`config.mk`:
```
export PLATFORM = ihp-sg13g2
export DESIGN_NAME = fp32_dot_sequencer
export DESIGN_NICKNAME = d
export VERILOG_FILES = /design/src/rtl/fp32_dot_sequencer.sv
export SDC_FILE = /design/constraint.sdc
export NUM_CORES = 1
export LEC_CHECK = 0
export BUFFER_PORTS_ARGS = -buffer_cell sg13g2_buf_1
export CAP_MARGIN = 20
export CORE_ASPECT_RATIO = 0.7
export CORE_UTILIZATION = 51
export CTS_CLUSTER_SIZE = 4
export DETAILED_ROUTE_END_ITERATION = 8
export PLACE_DENSITY = 0.81
export SKIP_CTS_REPAIR_TIMING = 1
export SLEW_MARGIN = 20
export SYNTH_ARGS = -nofsm -noshare
export SYNTH_HDL_FRONTEND = slang
export SYNTH_SLANG_ARGS = --single-unit
```
`constraint.sdc`:
```
create_clock -name CLK_I -period 1.25 [get_ports CLK_I]
set_input_delay 0.0625 -clock CLK_I [delete_from_list [all_inputs] [get_ports CLK_I]]
set_output_delay 0.0625 -clock CLK_I [all_outputs]
set_load 0.02 [all_outputs]
```
`src/rtl/fp32_dot_sequencer.sv`:
```
// Drives a shared combinational FP32 multiply-add unit to accumulate a LEN-element dot product.
// Each element takes 1+SETTLE_CYC cycles; the result is held on RES_* until the consumer accepts it.
module fp32_dot_sequencer #(
    parameter int LEN_W      = 8,
    parameter int SETTLE_CYC = 4
) (
    input  logic             CLK_I,
    input  logic             RSTL_I,
    input  logic             START_I,
    input  logic [LEN_W-1:0] LEN_I,
    input  logic             OPND_VALID_I,
    output logic             OPND_READY_O,
    input  logic [31:0]      ALPHA_I,
    input  logic [31:0]      BRAVO_I,
    output logic [31:0]      MAC_ALPHA_O,
    output logic [31:0]      MAC_BRAVO_O,
    output logic [31:0]      MAC_ACC_O,
    input  logic [31:0]      MAC_DELTA_I,
    output logic             RES_VALID_O,
    input  logic             RES_READY_I,
    output logic [31:0]      RES_DATA_O,
    output logic             BUSY_O
);
    localparam int WAIT_W = $clog2(SETTLE_CYC) + 1;
    localparam logic [WAIT_W-1:0] WAIT_LAST = WAIT_W'(SETTLE_CYC - 1);

    typedef enum logic [1:0] {IDLE, FETCH, SETTLE, DONE} state_t;

    state_t            state_q, state_d;
    logic [LEN_W-1:0]  len_q, len_d;
    logic [LEN_W-1:0]  cnt_q, cnt_d, cnt_inc;
    logic [WAIT_W-1:0] wait_cnt_q, wait_cnt_d;
    logic [31:0]       acc_q, acc_d;
    logic [31:0]       mac_alpha_q, mac_alpha_d;
    logic [31:0]       mac_bravo_q, mac_bravo_d;
    logic [31:0]       mac_acc_q, mac_acc_d;

    assign cnt_inc = cnt_q + LEN_W'(1);

    always_ff @(posedge CLK_I or negedge RSTL_I) begin
        if (!RSTL_I) begin
            state_q     <= IDLE;
            len_q       <= '0;
            cnt_q       <= '0;
            wait_cnt_q  <= '0;
            acc_q       <= '0;
            mac_alpha_q <= '0;
            mac_bravo_q <= '0;
            mac_acc_q   <= '0;
        end else begin
            state_q     <= state_d;
            len_q       <= len_d;
            cnt_q       <= cnt_d;
            wait_cnt_q  <= wait_cnt_d;
            acc_q       <= acc_d;
            mac_alpha_q <= mac_alpha_d;
            mac_bravo_q <= mac_bravo_d;
            mac_acc_q   <= mac_acc_d;
        end
    end

    always_comb begin
        state_d     = state_q;
        len_d       = len_q;
        cnt_d       = cnt_q;
        wait_cnt_d  = wait_cnt_q;
        acc_d       = acc_q;
        mac_alpha_d = mac_alpha_q;
        mac_bravo_d = mac_bravo_q;
        mac_acc_d   = mac_acc_q;
        case (state_q)
            IDLE: begin
                if (START_I) begin
                    len_d   = LEN_I;
                    acc_d   = '0;
                    cnt_d   = '0;
                    state_d = (LEN_I == '0) ? DONE : FETCH;
                end
            end
            FETCH: begin
                if (OPND_VALID_I) begin
                    mac_alpha_d = ALPHA_I;
                    mac_bravo_d = BRAVO_I;
                    mac_acc_d   = acc_q;
                    wait_cnt_d  = '0;
                    state_d     = SETTLE;
                end
            end
            SETTLE: begin
                wait_cnt_d = wait_cnt_q + WAIT_W'(1);
                // The unit's inputs have been stable long enough; fold its output back in.
                if (wait_cnt_q == WAIT_LAST) begin
                    acc_d   = MAC_DELTA_I;
                    cnt_d   = cnt_inc;
                    state_d = (cnt_inc == len_q) ? DONE : FETCH;
                end
            end
            DONE: begin
                if (RES_READY_I) begin
                    state_d = IDLE;
                end
            end
            default: state_d = IDLE;
        endcase
    end

    assign OPND_READY_O = (state_q == FETCH);
    assign RES_VALID_O  = (state_q == DONE);
    assign RES_DATA_O   = (state_q == DONE) ? acc_q : '0;
    assign BUSY_O       = (state_q != IDLE);
    assign MAC_ALPHA_O  = mac_alpha_q;
    assign MAC_BRAVO_O  = mac_bravo_q;
    assign MAC_ACC_O    = mac_acc_q;
endmodule

```
Word-level counts from Yosys, hierarchy flattened
Cells that the tools add are included.

cells by class
  reductions and logical operators = 10
  equality and inequality tests = 9
  multiplexer cells = 16
  add/sub/neg operators = 2

operators with widths
  operator                                              count
  two-way mux 32 bit                                    3
  one-hot mux 32 bit (2 select lines)                   1
  two-way mux 8 bit                                     2
  one-hot mux 8 bit (2 select lines)                    1
  two-way mux 2 bit                                     6
  adder 8 x 1 -> 8 bit (second input constant)          1
  equality test 8 bit                                   1
  logical NOT 8 bit                                     1
  one-hot mux 2 bit (4 select lines)                    1
  != test 2 bit (second input constant)                 3
  one-hot mux 3 bit (2 select lines)                    1
  AND reduction 2 bit                                   3
  nonzero test 2 bit                                    3
  equality test 2 bit (second input constant)           2
  AND reduction 4 bit                                   1
  adder 3 x 1 -> 3 bit (second input constant)          1
  equality test 3 x 2 -> 1 bit (second input constant)  1
  two-way mux 3 bit                                     1
  AND reduction 3 bit                                   1
  equality test 2 x 1 -> 1 bit (second input constant)  1
  logical NOT 2 bit                                     1
  != test 2 x 1 -> 1 bit (second input constant)        1

storage, ports and cells
  output and inout port bits = 131
  register bits after elaboration = 149

Depth between registers and ports, before layout
Gate-level depths: netlist of the first run.

  word-level depth = 5
  mapped depth = 10
  depth with buffers taken out = 5

Worst setup path after synthesis of the first run
Ideal clock, no wire load.

  path kind = reg-to-reg
  from = reg state_q[1]
  to = reg acc_q[24]
  cell stages (with the launch flop) = 11
  buffers on the path = 5
  path slack = 0.157 ns
  data required time = 1.124 ns
  arrival = 0.966 ns
  library setup time = 0.126 ns
  cell sequence = dfrbpq_1 buf_8 nor2b_2 buf_8 nand4_1 buf_4 nand2_2 buf_8 buf_16 nand3_1 o21ai_1

between the ends
  longest elaborated chain between the ends = 3

RTL lines
  element                                                               line  text
  start, declared                                                       29    state_t state_q, state_d;
  start signal, assigned                                                51    state_q <= state_d;
  equality test 2 bit or logical NOT 2 bit (tied branches)              71    case (state_q)
  != test 2 bit (no source line) or nonzero test 2 bit (tied branches)  n/a
  AND reduction 3 bit (no source line)                                  n/a
  end signal, assigned                                                  46    acc_q <= '0;
  end signal, assigned                                                  55    acc_q <= acc_d;
  end, declared                                                         33    logic [31:0] acc_q, acc_d;

Several ways; a longest one is shown, not always the timed one.
A chain may end at the register's enable or synchronous reset.

Worst setup path in the final report of the first run
  from = reg state_q[1]
  to = reg mac_acc_q[13] (netlist: MAC_ACC_O[13])

between the ends
  longest elaborated chain between the ends = 2

RTL lines
  element                               line  text
  equality test 2 x 1 -> 1 bit          71
  AND reduction 2 bit (no source line)  n/a
  end signal, assigned                  58    mac_acc_q <= mac_acc_d;
  end, declared                         36    logic [31:0] mac_acc_q, mac_acc_d;

Every way passes these cells.

==> results of run 1 <==
-- cells in the final DEF (no fill, tap or decap), drive strengths merged, types with 8 or more instances in the layout --
cell type    count
and2            36
buf            379
dfrbpq         149
dlygate4sd3    106
inv             46
mux2            83
nand2           34
nand3           40
o21ai           71
xnor2            8
-- power by group --
part           switching, uW  internal, uW  total, uW
combinational           3110          2500       5610
sequential               889          9410      10300
clock                   1740          3820       5550
-- flip-flops by register name (all words and copies together), names as in the netlist --
signal       flops
acc_q           32
MAC_ALPHA_O     32
len_q            8
cnt_q            8
wait_cnt_q       3
state_q          2
MAC_ACC_O       32
MAC_BRAVO_O     32
-- layout make-up --
cell class | instances | area, sq um | area share [%]
Inverter | 35 | 191 | 1.10
Timing Repair Buffer | 436 | 4650 | 26.8
Sequential cell | 149 | 7300 | 42.1
Clock inverter | 11 | 59.9 | 0.345
Clock buffer | 49 | 1500 | 8.67
Multi-Input combinational cell | 313 | 3650 | 21.0
-- cells by family (layout without fill, tap and decap cells) --
family	after synthesis	count (layout)	share of synthesized area, %
DFF	149	149	62.6
and+or+nand+nor	141	141	10.7
muxes	83	83	12.9
AOI/OAI and AO/OA	78	78	6.19
buffers and inverters	77	531	6.24
xor gates and xnor gates	11	11	1.37
-- final timing paths --
kind / endpoint / cells after the start / start / slack (ns)
max reg2reg: MAC_ACC_O[13] / 7 / state_q[1] / -0.03
min in group asynchronous: state_q[0] / 2 / RSTL_I / 0.19
min: state_q[1] / 6 / START_I / 0.05
max in group asynchronous: MAC_BRAVO_O[5] / 3 / RSTL_I / 0.69
min reg2reg: MAC_ACC_O[25] / 2 / MAC_ACC_O[25] / 0.28
max: MAC_ACC_O[13] / 7 / state_q[1] / -0.03
-- metal layers --
layer	part of all wire, %	vias up	track usage, %
Metal1	-	2849	-
Metal2	55	2946	25.3
Metal3	39	314	15.6
Metal4	6.1	4	0.0377
Metal5	0.037	-	0
-- worst register-to-register path: stages (launching register included) --
cell	delay (ns)
dfrbpq_2	0.19
buf_8	0.07
nand3b_1	0.08
buf_4	0.14
buf_1	0.18
buf_1	0.24
nand2_1	0.16
o21ai_1	0.08
-- metrics by stage --
| step | area [sq um] | hold slack (ns) | setup WS, ns | cells | TNS (ns) |
|---|---|---|---|---|---|
| 2_1_floorplan | 11700 | 0.160 | 0.157 | 539 | 0 |
| 5_1_grt | 17400 | 0.0398 | -0.0963 | 993 | -1.10 |
| 3_3_place_gp | 13600 | 0.225 | 0.136 | 822 | 0 |
| 4_1_cts | 15200 | -0.158 | -0.228 | 882 | -3.71 |
| 6_report | 17400 | 0.0476 | -0.0260 | 993 | -0.0550 |
| 3_5_place_dp | 13600 | 0.227 | 0.0663 | 822 | 0 |
==> flow_summary.ini, run 1 <==
[layout]
layout-area-overhead-vs-synth_pct = 48.8
fillerInstances = 777
design.final.nets = 1093
post_route_cells_drive_above_1_share_pct = 12.1
n_antenna_cell = 0
final_core_utilization_pct = 77.1

[synth]
synthesis.nets = 648
distinct_cell_type_count_after_synthesis = 30
synth_sequential_area_ratio_pct = 62.6
synth.largest_area_cell = dfrbpq_1
synthesis.area_per_instance_sq_um = 21.6
synthDominantCellAreaShare_pct = 62.6
ys_warns = 1
post_synth_inst_count = 539
synthesis.area_sq_mm = 0.0117
synthTopCellsByArea = dfrbpq_1 63%, mux2_1 13%, o21ai_1 5.5%
yosys_register_bits = 149
synth.most_common_cell = dfrbpq_1
synth.cells.most_frequent = 149 x dfrbpq_1, 83 x mux2_1, 71 x o21ai_1
synthFlopType = dfrbpq_1

[route]
metal2_layer_wirelength_in_the_final_routing_mm = 18.2
route.detailed.vias_per_inst = 6.16
detailedRoute.firstIterationViolations = 551
metal3RoutedLength_mm = 12.7
detailedRoute.firstPassIterationCount = 5
dr_total_vias = 6113
totalWireLength_mm = 32.9
avgRoutedWirePerCell_microns = 33.1
number_of_drc_violations_after_detailed_routing = 0
final_antenna_net_count = 0
metal4RoutedLength_mm = 2.01

[global_route]
track_usage_pct = 10.0
maximum_number_of_pins_on_one_net_before_global_route_repair = 17
vias_in_the_first_global_route = 5467
global_route_wire_length_before_repair_mm = 39.8
antenna_found_initial = 0
grt.overflow.total = 0

[placement]
post-dp-hpwl_mm = 21.0
globalplace.congestion = 0.581
io_buffer_count = 239

[timing]
fin_crit_sh_pct = 102
timing.final.max_slew_violations = 0
drv_fanout = 1
finalWorstSetupSlack_ns = -0.0260
max_slew.worst_pin.slew_ns = 0.288
fin_crit_ns = 1.28
report.final.setup_viol = 3
hold_violations = 0
timing.slew.headroom_pct = 88.5
achievable-frequency_ghz = 0.784
rsz0062_at_grt = yes
fin_worst_skew_ns = 0.00795

[worst_setup_path]
critical_path_arrival_ns = 1.50
critical_path.most_common_cell = buf_1
timing.critical_path.max_delay_family = buffers and inverters
crit_path_top_delay_cell = buf_1
cp.required_ns = 1.48
cp_num_buf_inv = 4
critical_path.max_fanout = 8
endpoint_kind = register
timing.critical_path.cells = buf_8 > nand3b_1 > buf_4 > buf_1 > buf_1 > nand2_1 > o21ai_1
critPathLaunchType = register
critical_path_s_largest_stage_delay_ns = 0.24
worst-setup-path-type = register to register

[floorplan]
rows = 33
die_h_microns = 162
tap_cells = 0
die_w_microns = 216
floorplan.io_pins = 240
starting_density_pct = 51.8
design.die.area_sq_mm = 0.0349
coreArea_sq_mm = 0.0225

[pwr]
power.total_uw = 21500
power.static_leakage_uw = 0.518
power_density_mw_per_mm2 = 1240
irDropWorstVdd_v = 0.0179

[clocking]
cts-buffers-inserted = 49
ctsLongestPathBuffers = 3
cts.reportedPaths.clkPinSlew_ns = 0.03
tritoncts = built
insertion_delay_to_the_later_sink_of_the_worst_skew_pair_ns = 0.37
cts_max_level = 5
clk_root_buffer_cell = buf_8
clock-sinks = 149

[job]
max_cap_viols = 0

[hold_path]
hold_class = input pin to register

[outcome]
outcome = finished, violations left
violations_in_the_final_reports = max-fanout violations, negative setup slack
No activity file was read; power rests on OpenSTA's default activity.
==> run 2: changes to the inputs <==
--- a/config.mk
+++ b/config.mk
@@ -8,10 +8,10 @@
 export BUFFER_PORTS_ARGS = -buffer_cell sg13g2_buf_1
 export CAP_MARGIN = 20
 export CORE_ASPECT_RATIO = 0.7
-export CORE_UTILIZATION = 51
+export CORE_UTILIZATION = 55
 export CTS_CLUSTER_SIZE = 4
 export DETAILED_ROUTE_END_ITERATION = 8
-export PLACE_DENSITY = 0.81
+export PLACE_DENSITY = 0.87
 export SKIP_CTS_REPAIR_TIMING = 1
 export SLEW_MARGIN = 20
 export SYNTH_ARGS = -nofsm -noshare
==> constraint.sdc (replaced) <==
create_clock -name CLK_I -period 1.5 [get_ports CLK_I]
set_input_delay 0.075 -clock CLK_I [delete_from_list [all_inputs] [get_ports CLK_I]]
set_output_delay 0.075 -clock CLK_I [all_outputs]
set_load 0.02 [all_outputs]
==> run 2 against run 1 <==
Effect of this change:
- the flow finishes with violations (max-fanout violations)
- global-route usage up 1.7 points
- combinational power down 20%
- register-to-register slack better by 0.13 ns
- worst setup slack better by 0.093 ns
- routed wire length up 8.3%
- core utilization up 5.3 points
- die area down 5.9%
- final cell count down 1.0%
==> flow_summary.ini, run 2 (synthesis results as in run 1) <==
[outcome]
outcome = finished, violations left
violations_in_the_final_reports = max-fanout violations

[timing]
timing.setup.tns_ns = 0
achievable-frequency_ghz = 0.698
timing.slew.headroom_pct = 84.3
timing.final.max_slew_violations = 0
hold_violations = 0
fin_crit_sh_pct = 95.5
fin_worst_skew_ns = 0.0112
max_slew.worst_pin.slew_ns = 0.393
worst_hold_slack_ns = 0.0120
drv_fanout = 1
report.final.setup_viol = 0
fin_crit_ns = 1.43
finalWorstSetupSlack_ns = 0.0671

[worst_setup_path]
endpoint_kind = output pin
critical_path_arrival_ns = 1.36
worst-setup-path-type = register to output pin
cp.required_ns = 1.42
timing.critical_path.cells = buf_4 > and2_2 > buf_4 > buf_2 > and2_1 > buf_1
critPathLaunchType = register
cp_num_buf_inv = 4
critical_path.most_common_cell = buf_4
crit_path_top_delay_cell = dfrbpq_1
timing.critical_path.max_delay_family = buffers and inverters
timing.reg2reg.setup_slack_ns = 0.10
critical_path.max_fanout = 8
critical_path_s_largest_stage_delay_ns = 0.21
worstRegToRegCells = 4
critical_path_cell_count = 6

[clocking]
ctsLongestPathBuffers = 3
clock-sinks = 149
cts-buffers-inserted = 49
tritoncts = built
cts.reportedPaths.clkPinSlew_ns = 0.02
cts_max_level = 5
insertion_delay_to_the_later_sink_of_the_worst_skew_pair_ns = 0.37
clk_root_buffer_cell = buf_8

[floorplan]
coreArea_sq_mm = 0.0204
floorplan.io_pins = 240
die_w_microns = 209
die_h_microns = 157
design.die.area_sq_mm = 0.0328
starting_density_pct = 57.3
tap_cells = 0
rows = 31

[route]
avgRoutedWirePerCell_microns = 36.2
detailedRoute.firstPassIterationCount = 5
final_antenna_net_count = 0
number_of_drc_violations_after_detailed_routing = 0
dr_total_vias = 6120
route.detailed.vias_per_inst = 6.23
detailedRoute.firstIterationViolations = 611
totalWireLength_mm = 35.6

[placement]
detailed_place.area_sq_mm = 0.0135
io_buffer_count = 239
dpl_worst_slack_ns = 0.168
post-dp-hpwl_mm = 21.8
globalplace.congestion = 0.615

[global_route]
grt.overflow.total = 0
track_usage_pct = 11.7
maximum_number_of_pins_on_one_net_before_global_route_repair = 17
antenna_found_initial = 0
global_route_wire_length_before_repair_mm = 43.4
vias_in_the_first_global_route = 5582

[layout]
most-common-layout-cells = 308 x buf_1, 149 x dfrbpq_1, 105 x dlygate4sd3_1, 83 x mux2_1, 71 x o21ai_1
post_route_cells_drive_above_1_share_pct = 6.61
layout-area-overhead-vs-synth_pct = 43.8
design.final.nets = 1083
final_cell_area_sq_mm = 0.0168
final_common_cell = buf_1
n_antenna_cell = 0

[pwr]
power_density_mw_per_mm2 = 1060
irDropWorstVdd_v = 0.0126
power.total_uw = 17800
power.static_leakage_uw = 0.401

[hold_path]
count_of_cells_along_the_worst_hold_path = 4
hold_class = input pin to register

[job]
max_cap_viols = 0
-- run 2: cell count changes in the layout (fill, tap and decap cells not counted) --
cell           change
dlygate4sd3_1      -1
buf_1             +40
dfrbpq_1           +2
and2_2             -4
buf_16             -2
and2_1             +4
buf_2             -22
buf_8             -21
buf_4              -4
dfrbpq_2           -2
-- run 2: area by class of cell --
type	instances	area (sq um)
clock buffers	49	1500
clock inverters	11	59.9
fillers	630	3580
inverters	35	191
multi-input cells	313	3640
flip-flops and latches	149	7300
repair buffers	426	4080
-- run 2: path summary, 6_finish.rpt --
check	startpoint	end
worst max-delay path	state_q[1]	RES_DATA_O[17]
worst min-delay path	OPND_VALID_I	state_q[0]
worst max register to register	state_q[0]	MAC_BRAVO_O[7]
worst min register to register	MAC_ACC_O[26]	MAC_ACC_O[26]
max in group asynchronous	RSTL_I	MAC_BRAVO_O[23]
min in group asynchronous	RSTL_I	cnt_q[0]
-- run 2: routing by layer --
| metal | vias up | routed length (microns) | track usage (%) |
|---|---|---|---|
| Metal3 | 322 | 15200 | 18.7 |
| Metal1 | 2825 | - | - |
| Metal5 | - | 57 | 0 |
| Metal4 | 10 | 2400 | 0.308 |
| Metal2 | 2963 | 17900 | 29.3 |
-- run 2: power breakdown --
part | total (uW) | internal (uW) | switching [uW]
Combinational | 4470 | 1790 | 2670
Sequential | 8690 | 7830 | 858
Clock | 4690 | 3180 | 1510
Total | 17800 | 12800 | 5040
-- run 2: worst min-delay path, delay by kind of cell --
| kind | cells | cell delay, ns |
|---|---|---|
| buf+inv | 1 | 0.09 |
| simple gates | 3 | 0.18 |
-- run 2: stage by stage --
| step | instances | utilization [%] |
|---|---|---|
| after floorplan | 539 | - |
| after global placement | 818 | 66.2 |
| after detailed placement | 818 | 66.2 |
| after CTS | 878 | 73.9 |
| after global routing | 983 | 82.4 |
| final | 983 | 82.4 |
==> run 3: changes to the inputs <==
--- a/config.mk
+++ b/config.mk
@@ -6,9 +6,9 @@
 export NUM_CORES = 1
 export LEC_CHECK = 0
 export BUFFER_PORTS_ARGS = -buffer_cell sg13g2_buf_1
-export CAP_MARGIN = 20
 export CORE_ASPECT_RATIO = 0.7
 export CORE_UTILIZATION = 55
+export CTS_BUF_LIST = sg13g2_buf_4 sg13g2_buf_8
 export CTS_CLUSTER_SIZE = 4
 export DETAILED_ROUTE_END_ITERATION = 8
 export PLACE_DENSITY = 0.87
==> run 3 against run 2 <==
Effect of this change:
- combinational power fell by 0.9%
- largest cell class unchanged
- largest power group unchanged
- the flow still finishes with violations (max-fanout violations)
- highest routed layer unchanged
- global-route usage hardly changed
- register-to-register slack improved by 0.04 ns
- sequential cell count is the same
- core utilization shrank 2.0 points
- die area unchanged
- critical path depth is the same
- clock power fell by 19%
- worst setup slack gained 0.020 ns
==> flow_summary.ini, run 3 (synthesis results as in run 1) <==
[worst_setup_path]
critical_path_cell_count = 6
worstRegToRegCells = 4
critical_path_s_largest_stage_delay_ns = 0.20
cp.required_ns = 1.42
endpoint_kind = output pin
timing.critical_path.max_delay_family = buffers and inverters
cp_num_buf_inv = 4
critical_path.most_common_cell = buf_2
timing.critical_path.cells = buf_2 > and2_2 > buf_2 > buf_2 > and2_1 > buf_1
crit_path_top_delay_cell = dfrbpq_1
worst-setup-path-type = register to output pin
critical_path_arrival_ns = 1.34
critPathLaunchType = register
critical_path.max_fanout = 8

[timing]
finalWorstSetupSlack_ns = 0.0875
achievable-frequency_ghz = 0.708
timing.slew.headroom_pct = 84.1
fin_worst_skew_ns = 0.0104
fin_crit_sh_pct = 94.2
drv_fanout = 1
max_slew.worst_pin.slew_ns = 0.398
fin_crit_ns = 1.41
report.final.setup_viol = 0
timing.final.max_slew_violations = 0
hold_violations = 0

[layout]
post_route_cells_drive_above_1_share_pct = 6.53
n_antenna_cell = 0
design.final.nets = 1080
final_common_cell = buf_1
layout-area-overhead-vs-synth_pct = 40.3
final_core_utilization_pct = 80.4
most-common-layout-cells = 309 x buf_1, 149 x dfrbpq_1, 102 x dlygate4sd3_1, 83 x mux2_1, 71 x o21ai_1

[clocking]
clk_root_buffer_cell = buf_8
cts_max_level = 5
ctsLongestPathBuffers = 3
tritoncts = built
cts-buffers-inserted = 49
cts.reportedPaths.clkPinSlew_ns = 0.02
clock-sinks = 149
insertion_delay_to_the_later_sink_of_the_worst_skew_pair_ns = 0.31

[placement]
post-dp-hpwl_mm = 21.8
dpl_worst_slack_ns = 0.168
globalplace.congestion = 0.615
io_buffer_count = 239

[outcome]
violations_in_the_final_reports = max-fanout violations
outcome = finished, violations left

[route]
final_antenna_net_count = 0
route.detailed.vias_per_inst = 6.25
detailedRoute.firstIterationViolations = 550
dr_total_vias = 6123
number_of_drc_violations_after_detailed_routing = 0
totalWireLength_mm = 35.1
detailedRoute.firstPassIterationCount = 4
avgRoutedWirePerCell_microns = 35.8

[global_route]
track_usage_pct = 11.8
maximum_number_of_pins_on_one_net_before_global_route_repair = 17
global_route_wire_length_before_repair_mm = 43.2
vias_in_the_first_global_route = 5570
grt.overflow.total = 0
antenna_found_initial = 0

[floorplan]
floorplan.io_pins = 240
die_w_microns = 209
rows = 31
die_h_microns = 157
tap_cells = 0
design.die.area_sq_mm = 0.0328
coreArea_sq_mm = 0.0204
starting_density_pct = 57.3

[pwr]
irDropWorstVdd_v = 0.0152
power_density_mw_per_mm2 = 1030
power.static_leakage_uw = 0.415

[hold_path]
count_of_cells_along_the_worst_hold_path = 4
hold_class = input pin to register

[job]
max_cap_viols = 0
## run 3: cell count changes in the layout (fill, tap and decap cells not counted)
cell	delta
buf_1	+1
buf_2	+1
dlygate4sd3_1	-3
buf_8	+16
buf_4	-2
buf_16	-16
## run 3: worst paths after layout
| path | start | end | slack [ns] |
|---|---|---|---|
| worst max-delay path | state_q[1] | RES_DATA_O[17] | 0.09 |
| worst min-delay path | RES_READY_I | state_q[0] | 0.04 |
| worst max register to register | state_q[0] | MAC_BRAVO_O[20] | 0.14 |
| worst min register to register | MAC_ACC_O[22] | MAC_ACC_O[22] | 0.28 |
| max in group asynchronous | RSTL_I | MAC_BRAVO_O[23] | 0.75 |
| min in group asynchronous | RSTL_I | cnt_q[0] | 0.22 |
## run 3: per-layer routing
| metal | GRT usage (%) | up-vias | part of all wire (%) | routed length, microns |
|---|---|---|---|---|
| Metal1 | - | 2817 | - | - |
| Metal2 | 29.6 | 2984 | 49 | 17200 |
| Metal3 | 18.7 | 312 | 44 | 15500 |
| Metal4 | 0.182 | 10 | 6.3 | 2220 |
| Metal5 | 0 | - | 0.20 | 71 |
## run 3: stage by stage
stage	cells	total power (uW)	hold WS [ns]	instance area, sq um	TNS [ns]
after floorplan	539	11100	0.172	11700	0
after global placement	818	12300	0.239	13500	0
after detailed placement	818	12500	0.240	13500	0
after CTS	878	16300	-0.0745	14700	-0.287
after global routing	980	17500	0.0275	16400	-0.0182
final	980	16900	0.0351	16400	0
## run 3: layout make-up
class	instances	area, sq um
clock inverter	11	59.9
timing repair buffer	423	4020
clock buffer	49	1160
sequential	149	7300
multi-input combinational	313	3640
fill	663	3990
inverter	35	191
## run 3: where the power goes
group | internal (uW) | total [uW] | switching [uW]
sequential | 7830 | 8650 | 822
combinational | 1780 | 4430 | 2650
clock | 2410 | 3800 | 1390
total | 12000 | 16900 | 4870
## run 3: worst min-delay path: cells and delay by family
| family | cells | cell delay (ns) |
|---|---|---|
| buf+inv | 1 | 0.06 |
| simple gates | 3 | 0.17 |
